**src/rtl/bus_arb_pkg.sv**
```systemverilog
// -----------------------------------------------------------------------------
// bus_arb_pkg
// Shared constants for the two-master round-robin bus arbiter:
//   - FSM state encodings (IDLE, GRANT_M0, GRANT_M1)
//   - master IDs used by the last_served register
//   - hold counter width and its saturation value
// -----------------------------------------------------------------------------
package bus_arb_pkg;
  localparam logic [1:0] IDLE     = 2'b00;
  localparam logic [1:0] GRANT_M0 = 2'b01;
  localparam logic [1:0] GRANT_M1 = 2'b10;

  localparam logic MST_M0 = 1'b0;
  localparam logic MST_M1 = 1'b1;

  localparam int                    HOLD_CNT_W   = 8;
  localparam logic [HOLD_CNT_W-1:0] HOLD_CNT_MAX = '1;
endpackage

```
**src/rtl/bus_arbiter_rr_if.sv**
```systemverilog
// -----------------------------------------------------------------------------
// bus_arbiter_rr_if
// Request/grant bundle between the two bus masters and the arbiter.
//   M0_req, M1_req     : level requests, held by each master for its transfer
//   M0_grant, M1_grant : registered, mutually exclusive bus ownership
//   bus_busy           : either grant active
//   hold_cnt           : cycles the current owner has held the bus
// Modports:
//   master : requester side (drives requests, observes grants)
//   slave  : arbiter side (observes requests, drives grants)
// -----------------------------------------------------------------------------
interface bus_arbiter_rr_if;
  import bus_arb_pkg::*;

  logic                  M0_req;
  logic                  M1_req;
  logic                  M0_grant;
  logic                  M1_grant;
  logic                  bus_busy;
  logic [HOLD_CNT_W-1:0] hold_cnt;

  modport master (output M0_req, M1_req,
                  input  M0_grant, M1_grant, bus_busy, hold_cnt);
  modport slave  (input  M0_req, M1_req,
                  output M0_grant, M1_grant, bus_busy, hold_cnt);
endinterface

```
**src/rtl/bus_hold_counter.sv**
```systemverilog
// -----------------------------------------------------------------------------
// bus_hold_counter
// Saturating hold counter for the current bus owner.
//   clk     : system clock, rising edge
//   reset_n : asynchronous active-low reset
//   i_clear : load 0 on the next edge (takes priority over i_en)
//   i_en    : count up by one, sticking at HOLD_CNT_MAX
//   o_cnt   : current count
// -----------------------------------------------------------------------------
module bus_hold_counter
  import bus_arb_pkg::*;
(
  input  logic                  clk,
  input  logic                  reset_n,
  input  logic                  i_clear,
  input  logic                  i_en,
  output logic [HOLD_CNT_W-1:0] o_cnt
);
  logic [HOLD_CNT_W-1:0] r_cnt;

  always_ff @(posedge clk or negedge reset_n) begin
    if (!reset_n)                          r_cnt <= '0;
    else if (i_clear)                      r_cnt <= '0;
    else if (i_en && r_cnt != HOLD_CNT_MAX) r_cnt <= r_cnt + 1'b1;
  end

  assign o_cnt = r_cnt;
endmodule

```
**src/rtl/bus_arbiter_rr.sv**
```systemverilog
// -----------------------------------------------------------------------------
// bus_arbiter_rr
// Two-master round-robin bus arbiter. Grants decode straight from the
// registered FSM state, so they are glitch-free and drop as soon as reset
// asserts. Ownership hands over directly between masters with no idle cycle.
//   clk     : system clock, rising edge
//   reset_n : asynchronous active-low reset
//   bus     : bus_arbiter_rr_if.slave (requests in, grants/busy/hold_cnt out)
// Parameter:
//   MAX_HOLD : grant cycles an owner may keep the bus under contention
// Build option:
//   ARB_HOLD_LIMIT_EN : when defined, an owner that has held the bus for
//                       MAX_HOLD cycles while the other master requests is
//                       forced to hand over. Otherwise hold is unlimited.
// -----------------------------------------------------------------------------
module bus_arbiter_rr
  import bus_arb_pkg::*;
#(
  parameter int MAX_HOLD = 8
)(
  input  logic             clk,
  input  logic             reset_n,
  bus_arbiter_rr_if.slave  bus
);
`ifdef ARB_HOLD_LIMIT_EN
  localparam bit HOLD_LIMIT_EN = 1'b1;
`else
  localparam bit HOLD_LIMIT_EN = 1'b0;
`endif
  localparam logic [HOLD_CNT_W-1:0] HOLD_LAST = HOLD_CNT_W'(MAX_HOLD - 1);

  logic [1:0]            r_state;
  logic [1:0]            w_nxt;
  logic                  r_last;
  logic                  w_both;
  logic                  w_force;
  logic                  w_clear;
  logic [HOLD_CNT_W-1:0] w_hold_cnt;

  assign w_both  = bus.M0_req & bus.M1_req;
  // Owner has used its last allowed cycle while the other master waits.
  assign w_force = HOLD_LIMIT_EN & w_both & (w_hold_cnt == HOLD_LAST);

  always_comb begin
    w_nxt = r_state;
    case (r_state)
      IDLE: begin
        if (w_both)          w_nxt = (r_last == MST_M1) ? GRANT_M0 : GRANT_M1;
        else if (bus.M0_req) w_nxt = GRANT_M0;
        else if (bus.M1_req) w_nxt = GRANT_M1;
        else                 w_nxt = IDLE;
      end
      GRANT_M0: begin
        if (!bus.M0_req)     w_nxt = bus.M1_req ? GRANT_M1 : IDLE;
        else if (w_force)    w_nxt = GRANT_M1;
      end
      GRANT_M1: begin
        if (!bus.M1_req)     w_nxt = bus.M0_req ? GRANT_M0 : IDLE;
        else if (w_force)    w_nxt = GRANT_M0;
      end
      default:               w_nxt = IDLE;
    endcase
  end

  always_ff @(posedge clk or negedge reset_n) begin
    if (!reset_n) begin
      r_state <= IDLE;
      r_last  <= MST_M1;   // M0 wins the first contention after reset
    end else begin
      r_state <= w_nxt;
      if (r_state == GRANT_M0 && w_nxt != GRANT_M0)      r_last <= MST_M0;
      else if (r_state == GRANT_M1 && w_nxt != GRANT_M1) r_last <= MST_M1;
    end
  end

  // Count restarts on any state change and is held at 0 while idle.
  assign w_clear = (w_nxt != r_state) | (w_nxt == IDLE);

  bus_hold_counter u_hold_cnt (
    .clk     (clk),
    .reset_n (reset_n),
    .i_clear (w_clear),
    .i_en    (1'b1),
    .o_cnt   (w_hold_cnt)
  );

  assign bus.M0_grant = (r_state == GRANT_M0);
  assign bus.M1_grant = (r_state == GRANT_M1);
  assign bus.bus_busy = bus.M0_grant | bus.M1_grant;
  assign bus.hold_cnt = w_hold_cnt;
endmodule

```
**src/flat_wrapper.sv**
```systemverilog
// flat-port wrapper written by rule: the top's interface ports become plain ports
module bus_arbiter_rr_flat import bus_arb_pkg::*;
#(
  parameter int MAX_HOLD = 8
)
  (clk, reset_n, bus_M0_req, bus_M1_req, bus_M0_grant, bus_M1_grant, bus_bus_busy, bus_hold_cnt);
  bus_arbiter_rr_if bus_i ();
  input  logic clk;
  input  logic reset_n;
  input wire logic [$bits(bus_i.M0_req)-1:0] bus_M0_req;
  input wire logic [$bits(bus_i.M1_req)-1:0] bus_M1_req;
  output wire logic [$bits(bus_i.M0_grant)-1:0] bus_M0_grant;
  output wire logic [$bits(bus_i.M1_grant)-1:0] bus_M1_grant;
  output wire logic [$bits(bus_i.bus_busy)-1:0] bus_bus_busy;
  output wire logic [$bits(bus_i.hold_cnt)-1:0] bus_hold_cnt;
  assign bus_i.M0_req = bus_M0_req;
  assign bus_i.M1_req = bus_M1_req;
  assign bus_M0_grant = bus_i.M0_grant;
  assign bus_M1_grant = bus_i.M1_grant;
  assign bus_bus_busy = bus_i.bus_busy;
  assign bus_hold_cnt = bus_i.hold_cnt;
  bus_arbiter_rr #(.MAX_HOLD(MAX_HOLD)) u_core (.clk(clk), .reset_n(reset_n), .bus(bus_i));
endmodule
```
**config.mk**
```make
export PLATFORM = asap7
export DESIGN_NAME = bus_arbiter_rr_flat
export DESIGN_NICKNAME = d
export VERILOG_FILES = /design/src/rtl/bus_arb_pkg.sv /design/src/rtl/bus_arbiter_rr_if.sv /design/src/rtl/bus_hold_counter.sv /design/src/rtl/bus_arbiter_rr.sv /design/src/flat_wrapper.sv
export SDC_FILE = /design/constraint.sdc
export NUM_CORES = 1
export LEC_CHECK = 0
export BUFFER_PORTS_ARGS = -buffer_cell BUFx2_ASAP7_75t_R
export CORE_MARGIN = 1.5
export CORE_UTILIZATION = 52
export CORNER = BC
export CTS_CLUSTER_DIAMETER = 30
export DETAILED_ROUTE_END_ITERATION = 7
export PLACE_DENSITY = 0.82
export SYNTH_ARGS = -nofsm -noshare
export SYNTH_HDL_FRONTEND = slang
export SYNTH_SLANG_ARGS = --single-unit
```
**constraint.sdc**
```tcl
# times in ps, capacitances in fF
create_clock -name clk -period 250 [get_ports clk]
set_clock_uncertainty 20 [all_clocks]
set_input_delay 37.5 -clock clk [delete_from_list [all_inputs] [get_ports clk]]
set_output_delay 37.5 -clock clk [all_outputs]
set_load 0.5 [all_outputs]
```
# Yosys cells after proc, flatten, opt, wreduce, memory -nomap -nowiden
# Cells that the tools add are included.
[word_totals]
register_bits = 11
in_bits = 4
wordCells = 31
[classes]
addsub = 1
n_eq_ne = 6
mux = 12
bitwise_logic = 3
n_reduce_logical = 6
[op_table]
columns = ["operator", "count"]
rows = [
  ["2-to-1 mux 8 bit", 2],
  ["2-to-1 mux 2 bit", 6],
  ["adder 8 x 1 -> 8 bit (second input constant)", 1],
  ["!= test 8 bit (second input constant)", 1],
  ["one-hot mux 2 bit (3 select lines)", 1],
  ["logical NOT 2 bit", 2],
  ["nonzero test 2 bit", 2],
  ["2-to-1 mux 1 bit", 3],
  ["equality test 2 x 1 -> 1 bit (second input constant)", 1],
  ["equality test 2 bit (second input constant)", 1],
  ["logical AND 1 bit", 2],
  ["!= test 2 x 1 -> 1 bit (second input constant)", 1],
  ["!= test 2 bit", 1],
  ["!= test 2 bit (second input constant)", 1],
  ["bitwise OR 1 bit", 2],
  ["AND 1 bit", 1],
]

# Depth between registers and ports, before layout
# Gate-level depths: netlist of run 1.
[depth]
depth_word = 8
mapped_depth = 5
depth_no_buf = 4

# Hierarchy
# A second synthesis of run 1 with hierarchy kept.
[unflattened]
cells_unflattened = 67
area_unflattened_um2 = 9.550
[modules_own_cells]
columns = ["mod", "n_inst", "cells_per_inst", "area_per_inst_um2"]
rows = [
  ["bus_hold_counter", 1, 47, 6.678],
  ["bus_arbiter_rr", 1, 20, 2.872],
]

# Worst setup path before layout of run 1
# OpenSTA, ideal clock, no wires.
[synth_timing]
path_kind = "reg-to-reg"
startpoint = "reg u_core.u_hold_cnt.r_cnt[2] (netlist: u_core.u_hold_cnt.o_cnt[2])"
endpoint = "reg u_core.u_hold_cnt.r_cnt[6] (netlist: u_core.u_hold_cnt.o_cnt[6])"
setup_time_ps = 14.8
arrival_time_ps = 150.1
required_ps = 215.2
setup_slack_ps = 65.1
path_stages_with_launch = 5
n_path_buf = 0
path_cell_list = "DFFASRHQNx1 -> OR4x2 -> OR3x2 -> NAND2x1 -> AND3x2"
[synth_via]
elab_chain_len = 3
word_cells_on_any_way = 5
classes_between = "add/sub (1); eq/ne (1); mux (2); reduce/logical (1)"
[synth_rtl]
columns = ["item", "line_no", "source"]
rows = [
  ["start: declaration", "bus_hold_counter.sv:19", "logic [HOLD_CNT_W-1:0] r_cnt;"],
  ["start signal: assignment", "bus_hold_counter.sv:24", "else if (i_en && r_cnt != HOLD_CNT_MAX) r_cnt <= r_cnt + 1'b1;"],
  ["adder 8 x 1 -> 8 bit", "bus_hold_counter.sv:24", ""],
  ["2-to-1 mux 8 bit", "bus_hold_counter.sv:24", ""],
  ["2-to-1 mux 8 bit", "bus_hold_counter.sv:23", "else if (i_clear) r_cnt <= '0;"],
]
# Several ways; a longest one is shown, not always the timed one. The select of a mux whose other input is x is not followed.
# A chain may end at the register's enable or synchronous reset.

# Final worst setup path of run 1
[layout_timing]
startpoint = "reg u_core.r_state[0]"
endpoint = "out bus_bus_busy"
[layout_via]
elab_chain_len = 2
word_cells_on_any_way = 3
classes_between = "eq/ne (2); bitwise (1)"
[layout_rtl]
columns = ["item", "line_no", "source"]
rows = [
  ["start: declaration", "bus_arbiter_rr.sv:32", "logic [1:0] r_state;"],
  ["start signal: assignment", "bus_arbiter_rr.sv:70", "r_state <= w_nxt;"],
  ["equality test 2 x 1 -> 1 bit / equality test 2 bit (equally long branches)", "bus_arbiter_rr.sv:87, bus_arbiter_rr.sv:88", ""],
  ["bitwise OR 1 bit (*)", "bus_arbiter_rr.sv:89", "assign bus.bus_busy = bus.M0_grant | bus.M1_grant;"],
  ["end: declaration", "flat_wrapper.sv:14", "output wire logic [$bits(bus_i.bus_busy)-1:0] bus_bus_busy;"],
]
# Mark *: on every way between the ends. The rest lies on a longest branch, timed or not.

==> impl_results.md, run 1 <==
- Post-Layout Cell Count: 122
- Final wirelength: 160 um
- Num CTS Buffers: 3
- Synth warnings: 1
- Register bit total from synthesis: 11
- Fmax: 5.024 GHz
- Top-area cell type share of the netlist area: 47.91%
- Slew @ Worst Pin: 46.93 ps
- Status: completed
- Syn avg cell area: 0.1404 um^2
- Drt first pass iters: 2
- Routed length on M4: 11 um
- Worst hold-check path type: input port to flip-flop
- Initial DRC Count: 30
- Seq/Total Area, Yosys: 47.91%
- Hold Vio Cnt, Final: 0
- WP data required: 193 ps
- Post-Syn Instances: 62
- Crit. End Element: output port
- Synth area leader: DFFASRHQNx1
- Power density cells: 12170 nW/um^2
- # diodes: 0
- Max_cap viols: 0
- Cell with the most instances after synthesis: INVx1
- Crit Path Category: flip-flop to output port
- CP Max Fanout: 4
- Port bufs: 14
- Crit share post-route: 79.62%
- Grt ovf: 0
- Total number of vias: 635
- CTS clk-pin slew, worst paths: 16 ps
- Std-Cell Rows: 14
- Skew-Pair Late Insertion Delay: 29 ps
- Routability cong.: 0.5279
- First-pass GRT wire length: 266 um
- Arr. time, crit path: 142 ps
- Flop-to-flop setup slack: 57 ps
- Fill count: 99
- Leak: 0.005346 uW
- Drc violations: 0
- Synth Cell Area: 8.704 um^2
- Most common flop cell mapped by yosys: DFFASRHQNx1
- Storage cell area: 4.170 um^2
- Die H: 7.091 um
- Clk buf depth: 2
- Layout Area Growth over Synthesis: 32.67%
- Final nets: 99
- Worst Hold Launch: bus_M1_req
- R2r startpoint: u_core.u_hold_cnt.o_cnt[2]
- Fin Hold WS: 1.466 ps
- Count of final setup violators: 0
- Ys async rst share: 100.0%
- # IOs: 15
- HPWL after DPL: 124.1 um
- CORE AREA: 15.31 um^2
- Starting Density: 56.86%
- Rel. slew slack: 85.34%
- Min Clock Period, post-route: 199.1 ps
- DP Cell Count: 113
- WL M2: 53 um
- Peak VDD IR: 2735 uV
- Clk root buf: BUFx2
- Vias in the first global route: 639
- Ranking of synthesized cells by area: DFFASRHQNx1 (48%), AND2x2 (6.0%), INVx1 (6.0%)
- Max-slew violations: 0
- Die footprint: 50.28 um^2
- Layout cell share with drive strength beyond 1: 46.81%
- Worst Setup SP: u_core.r_state[0]
- Vias per cell: 5.205
- Number of distinct library cells after synthesis: 23
- Fin Setup TNS: 0 ps
- Largest net degree at the start of global routing: 11
- Unrepaired setup endpoints after global routing: false
- Sink Count: 11
- Multi-input logic area: 3.878 um^2
- Overall routing resource usage: 4.172%
- CTS tree: built
- H-Tree Depth: 1
- Crit path launch type: flip-flop
- WL M3: 89 um
- Leading cell types by count after synthesis: INVx1 (12), DFFASRHQNx1 (11), AND2x2 (6)
- Post-DRT Antenna Nets: 0
- Chip width: 7.091 um
- Drt wl/cell: 1.311 um
cells in the final DEF (no fill, tap or decap), drive strengths merged, types with 3 or more instances in the layout:
| cell | instances |
|---|---|
| OA21 | 5 |
| AND2 | 6 |
| OA211 | 3 |
| INV | 12 |
| DFFASRHQN | 11 |
| TIEHI | 11 |
| NOR2 | 4 |
| OAI21 | 4 |
| BUF | 23 |
final cells by class:
type / instances / area share (%)
clock buffers: 4 / 2.525
well taps: 28 / 7.071
inverters: 12 / 4.545
repair buffers: 19 / 11.99
tie cells: 11 / 4.167
multi-input cells: 37 / 33.59
flip-flops and latches: 11 / 36.11
where the power goes:
group	switching [uW]	internal [uW]	total [uW]
logic	18.8	23.3	42.2
registers	5.32	49.6	54.9
clock network	22.2	21.2	43.4
total	46.3	94.2	141
what timing repair did:
action	4_1_cts	5_1_grt
resized for setup	0	0
setup endpoints to repair	0	0
setup buffers	0	0
endpoints found under the hold margin	11	2
hold buffers	3	2
layer usage:
layer / share of wire [%] / GRT usage [%] / vias up
M7: 0 / 0 / -
M4: 6.9 / 1.832 / 14
M5: 3.1 / 1.441 / 0
M2: 33 / 7.328 / 337
M3: 56 / 9.515 / 32
M1: - / - / 252
M6: 0 / 0 / 0
flip-flops by register name (all words and copies together), names as in the netlist:
register,cells
u_core.u_hold_cnt.o_cnt,8
u_core.r_state,2
u_core.r_last,1
worst max-delay path, cell delays in order (launching register included):
cell and delay [ps]:
DFFASRHQNx1 51, INVx1 16, AND2x2 19, OR2x2 15, BUFx2 12
path summary, 6_finish.rpt:
kind                                              end  cells past startpoint
min in group asynchronous               u_core.r_last                      4
hold / removal                      u_core.r_state[1]                      3
max in group asynchronous  u_core.u_hold_cnt.o_cnt[3]                      5
setup / recovery                         bus_bus_busy                      4
setup reg to reg           u_core.u_hold_cnt.o_cnt[6]                      4
hold reg to reg            u_core.u_hold_cnt.o_cnt[3]                      2
stage by stage:
stage | total power (uW) | utilization (%) | worst slack (ps) | cell area [um^2]
floorplan | 84.81 | - | 65.10 | 9.142
global placement | 95.57 | 71.14 | 62.08 | 10.89
detailed placement | 96.16 | 71.14 | 59.91 | 10.89
CTS | 139.6 | 74.48 | 51.51 | 11.40
global route | 145.6 | 75.43 | 45.63 | 11.55
finish | 140.5 | 75.43 | 50.95 | 11.55
kinds of logic after synthesis:
logic type             after synthesis  synth area share [%]
AND/OR/NAND/NOR                     19                 20.27
flip-flops                          11                 47.91
AO/OA/AOI/OAI                       16                 20.44
other                                1                0.5025
XOR/XNOR                             2                 3.853
buffers and inverters               13                 7.035
(Power assumes the default switching activity.)
==> run 2, diff against run 1 <==
- clock period: 250 -> 200 ps (I/O delays scaled with it)
==> run 2 against run 1 <==
Clock power is 25% higher. Sequential share of layout area fell by 1.4 points. Critical path depth is the same. Setup slack lost 41 ps. Total power is 27% higher. Global-route usage increased by 0.32 points. Via count is 3.9% higher. Count of clock-buffer cells in the layout stayed put. Critical path type unchanged. Largest power group unchanged. Highest routed layer unchanged.
==> impl_results.md, run 2 (synthesis results as in run 1) <==
- Final nets: 104 (was 99)
- CTS clk-pin slew, worst paths: 15 ps (was 16 ps)
- Max_cap viols: 0 (unchanged)
- Die footprint: 50.28 um^2 (unchanged)
- Crit-path leading delay family: flip-flops (unchanged)
- R2r startpoint: u_core.u_hold_cnt.o_cnt[3] (was u_core.u_hold_cnt.o_cnt[2])
- WL M3: 89 um (unchanged)
- Crit share post-route: 95.11%
- Slowest stage cell on the critical path: DFFASRHQNx1 (unchanged)
- Status: completed (unchanged)
- Peak VDD IR: 3150 uV (was 2735 uV)
- Max Used Layer: M5 (unchanged)
- Total number of vias: 660 (was 635)
- # IOs: 15 (unchanged)
- Crit. End Element: output port (unchanged)
- H-Tree Depth: 1 (unchanged)
- Min Clock Period, post-route: 190.2 ps
- First-pass GRT wire length: 286 um (was 266 um)
- Clk root buf: BUFx2 (unchanged)
- Most frequent cells in the layout: BUFx2 (22), INVx1 (12), DFFASRHQNx1 (11), TIEHIx1 (11) (was BUFx2 (23), INVx1 (12), DFFASRHQNx1 (11), TIEHIx1 (11), AND2x2 (6))
- Max-slew violations: 0 (unchanged)
- Count of final setup violators: 0 (unchanged)
- Arr. time, crit path: 140 ps (was 142 ps)
- Overall routing resource usage: 4.490% (was 4.172%)
- Rel. slew slack: 87.41% (was 85.34%)
- Num CTS Buffers: 3 (unchanged)
- Post-DRT Antenna Nets: 0 (unchanged)
- Flop-to-flop setup slack: 16 ps (was 57 ps)
- Slew @ Worst Pin: 40.29 ps (was 46.93 ps)
- WP data required: 150 ps (was 193 ps)
- Fill count: 87 (was 99)
- Layout cell share with drive strength beyond 1: 49.49% (was 46.81%)
- Routability cong.: 0.5266 (was 0.5279)
- WL M2: 58 um (was 53 um)
- Crit Path Category: flip-flop to output port (unchanged)
- Starting Density: 56.86% (unchanged)
- Total Power: 178.3 uW (was 140.5 uW)
- CP max stage delay: 49 ps (was 51 ps)
- Worst r2r path cells: 4 (unchanged)
- Grt ovf: 0 (unchanged)
- Unrepaired setup endpoints after global routing: false (unchanged)
- Fin Setup TNS: 0 ps (unchanged)
- CP Max Fanout: 4 (unchanged)
- Max FFs per register: 8 (unchanged)
- Port bufs: 14 (unchanged)
- Drt first pass iters: 2 (unchanged)
- Skew-Pair Late Insertion Delay: 29 ps (about the same)
- CORE AREA: 15.31 um^2 (unchanged)
- # diodes: 0 (unchanged)
- Commonest non-fill, non-tap cell in the layout: BUFx2 (unchanged)
- Chip width: 7.091 um (unchanged)
- Post-CTS Setup Bufs: 0 (unchanged)
- Critical path buffer and inverter count: 2 (unchanged)
- Clk buf depth: 2 (unchanged)
- Std-Cell Rows: 14 (unchanged)
- Crit path launch type: flip-flop (unchanged)
- CP cell instances: INVx1, AND2x2, OR2x2, BUFx2 (unchanged)
- Final wirelength: 164 um (was 160 um)
- Initial DRC Count: 29 (was 30)
- Die H: 7.091 um (unchanged)
- Fmax: 5.257 GHz
- Drt wl/cell: 1.291 um (was 1.311 um)
- # hold bufs at CTS: 4 (was 3)
- Routed length on M4: 9 um (was 11 um)
- HPWL after DPL: 134.7 um (was 124.1 um)
- Crit Reg-Reg Endpoint: u_core.u_hold_cnt.o_cnt[6] (unchanged)
- Hold Vio Cnt, Final: 0 (unchanged)
- CTS tree: built (unchanged)
- CTS resizes: 0 (unchanged)
- Sink Count: 11 (unchanged)
- Worst hold-check path type: input port to asynchronous set/reset pin (was input port to flip-flop)
- Drc violations: 0 (unchanged)
- Layout Area Growth over Synthesis: 37.86% (was 32.67%)
- Vias in the first global route: 674 (was 639)
- Leak: 0.006184 uW (was 0.005346 uW)
- Largest net degree at the start of global routing: 12 (was 11)
- Vias per cell: 5.197 (was 5.205)
- Power density cells: 14860 nW/um^2 (was 12170 nW/um^2)
run 2: metal layers:
metal / track usage, % / up-vias
M2: 8.222 / 350
M1: - / 261
M4: 2.082 / 12
M5: 1.525 / 0
M3: 9.893 / 37
M7: 0 / -
M6: 0 / 0
run 2: per-stage QoR:
step / setup slack, ps / hold slack (ps) / instance area (um^2) / util [%] / cells
after floorplan: 15.10 / -15.79 / 9.142 / - / 72
after global placement: 19.99 / 14.63 / 11.42 / 74.57 / 119
after detailed placement: 17.90 / 14.68 / 11.42 / 74.57 / 119
after CTS: 9.869 / 3.442 / 12.00 / 78.38 / 127
after global routing: 4.331 / 3.707 / 12.00 / 78.38 / 127
final: 9.789 / 2.450 / 12.00 / 78.38 / 127
run 2: layout make-up:
type | count | area, um^2 | area share [%]
tie | 11 | 0.4811 | 4.010
tap | 28 | 0.8165 | 6.804
sequential | 11 | 4.170 | 34.75
inverter | 12 | 0.5249 | 4.374
multi-input combinational | 37 | 3.878 | 32.32
timing repair buffer | 24 | 1.837 | 15.31
clock buffer | 4 | 0.2916 | 2.430
run 2: worst max path at each step:
stage / startpoint / endpoint / slack (ps) / cells after the start
global route: u_core.r_state[0] / bus_bus_busy / 4 / 4
finish: u_core.r_state[1] / bus_bus_busy / 10 / 4
CTS: u_core.r_state[1] / bus_bus_busy / 10 / 4
floorplan: u_core.u_hold_cnt.o_cnt[2] / u_core.u_hold_cnt.o_cnt[6] / 15 / 4
detailed placement: u_core.u_hold_cnt.o_cnt[3] / u_core.u_hold_cnt.o_cnt[6] / 18 / 4
global placement: u_core.u_hold_cnt.o_cnt[3] / u_core.u_hold_cnt.o_cnt[6] / 20 / 4
run 2: worst reg2reg max path, stage delays in order (launching register included):
cell         delay (ps)
DFFASRHQNx1          50
OR4x2                41
OR3x2                32
NAND2x1              10
AND3x2               20
run 2: where the power goes:
group	switching (uW)	internal, uW	total [uW]
Sequential	4.75	62.0	66.8
Combinational	26.0	31.2	57.3
Clock	27.7	26.5	54.2
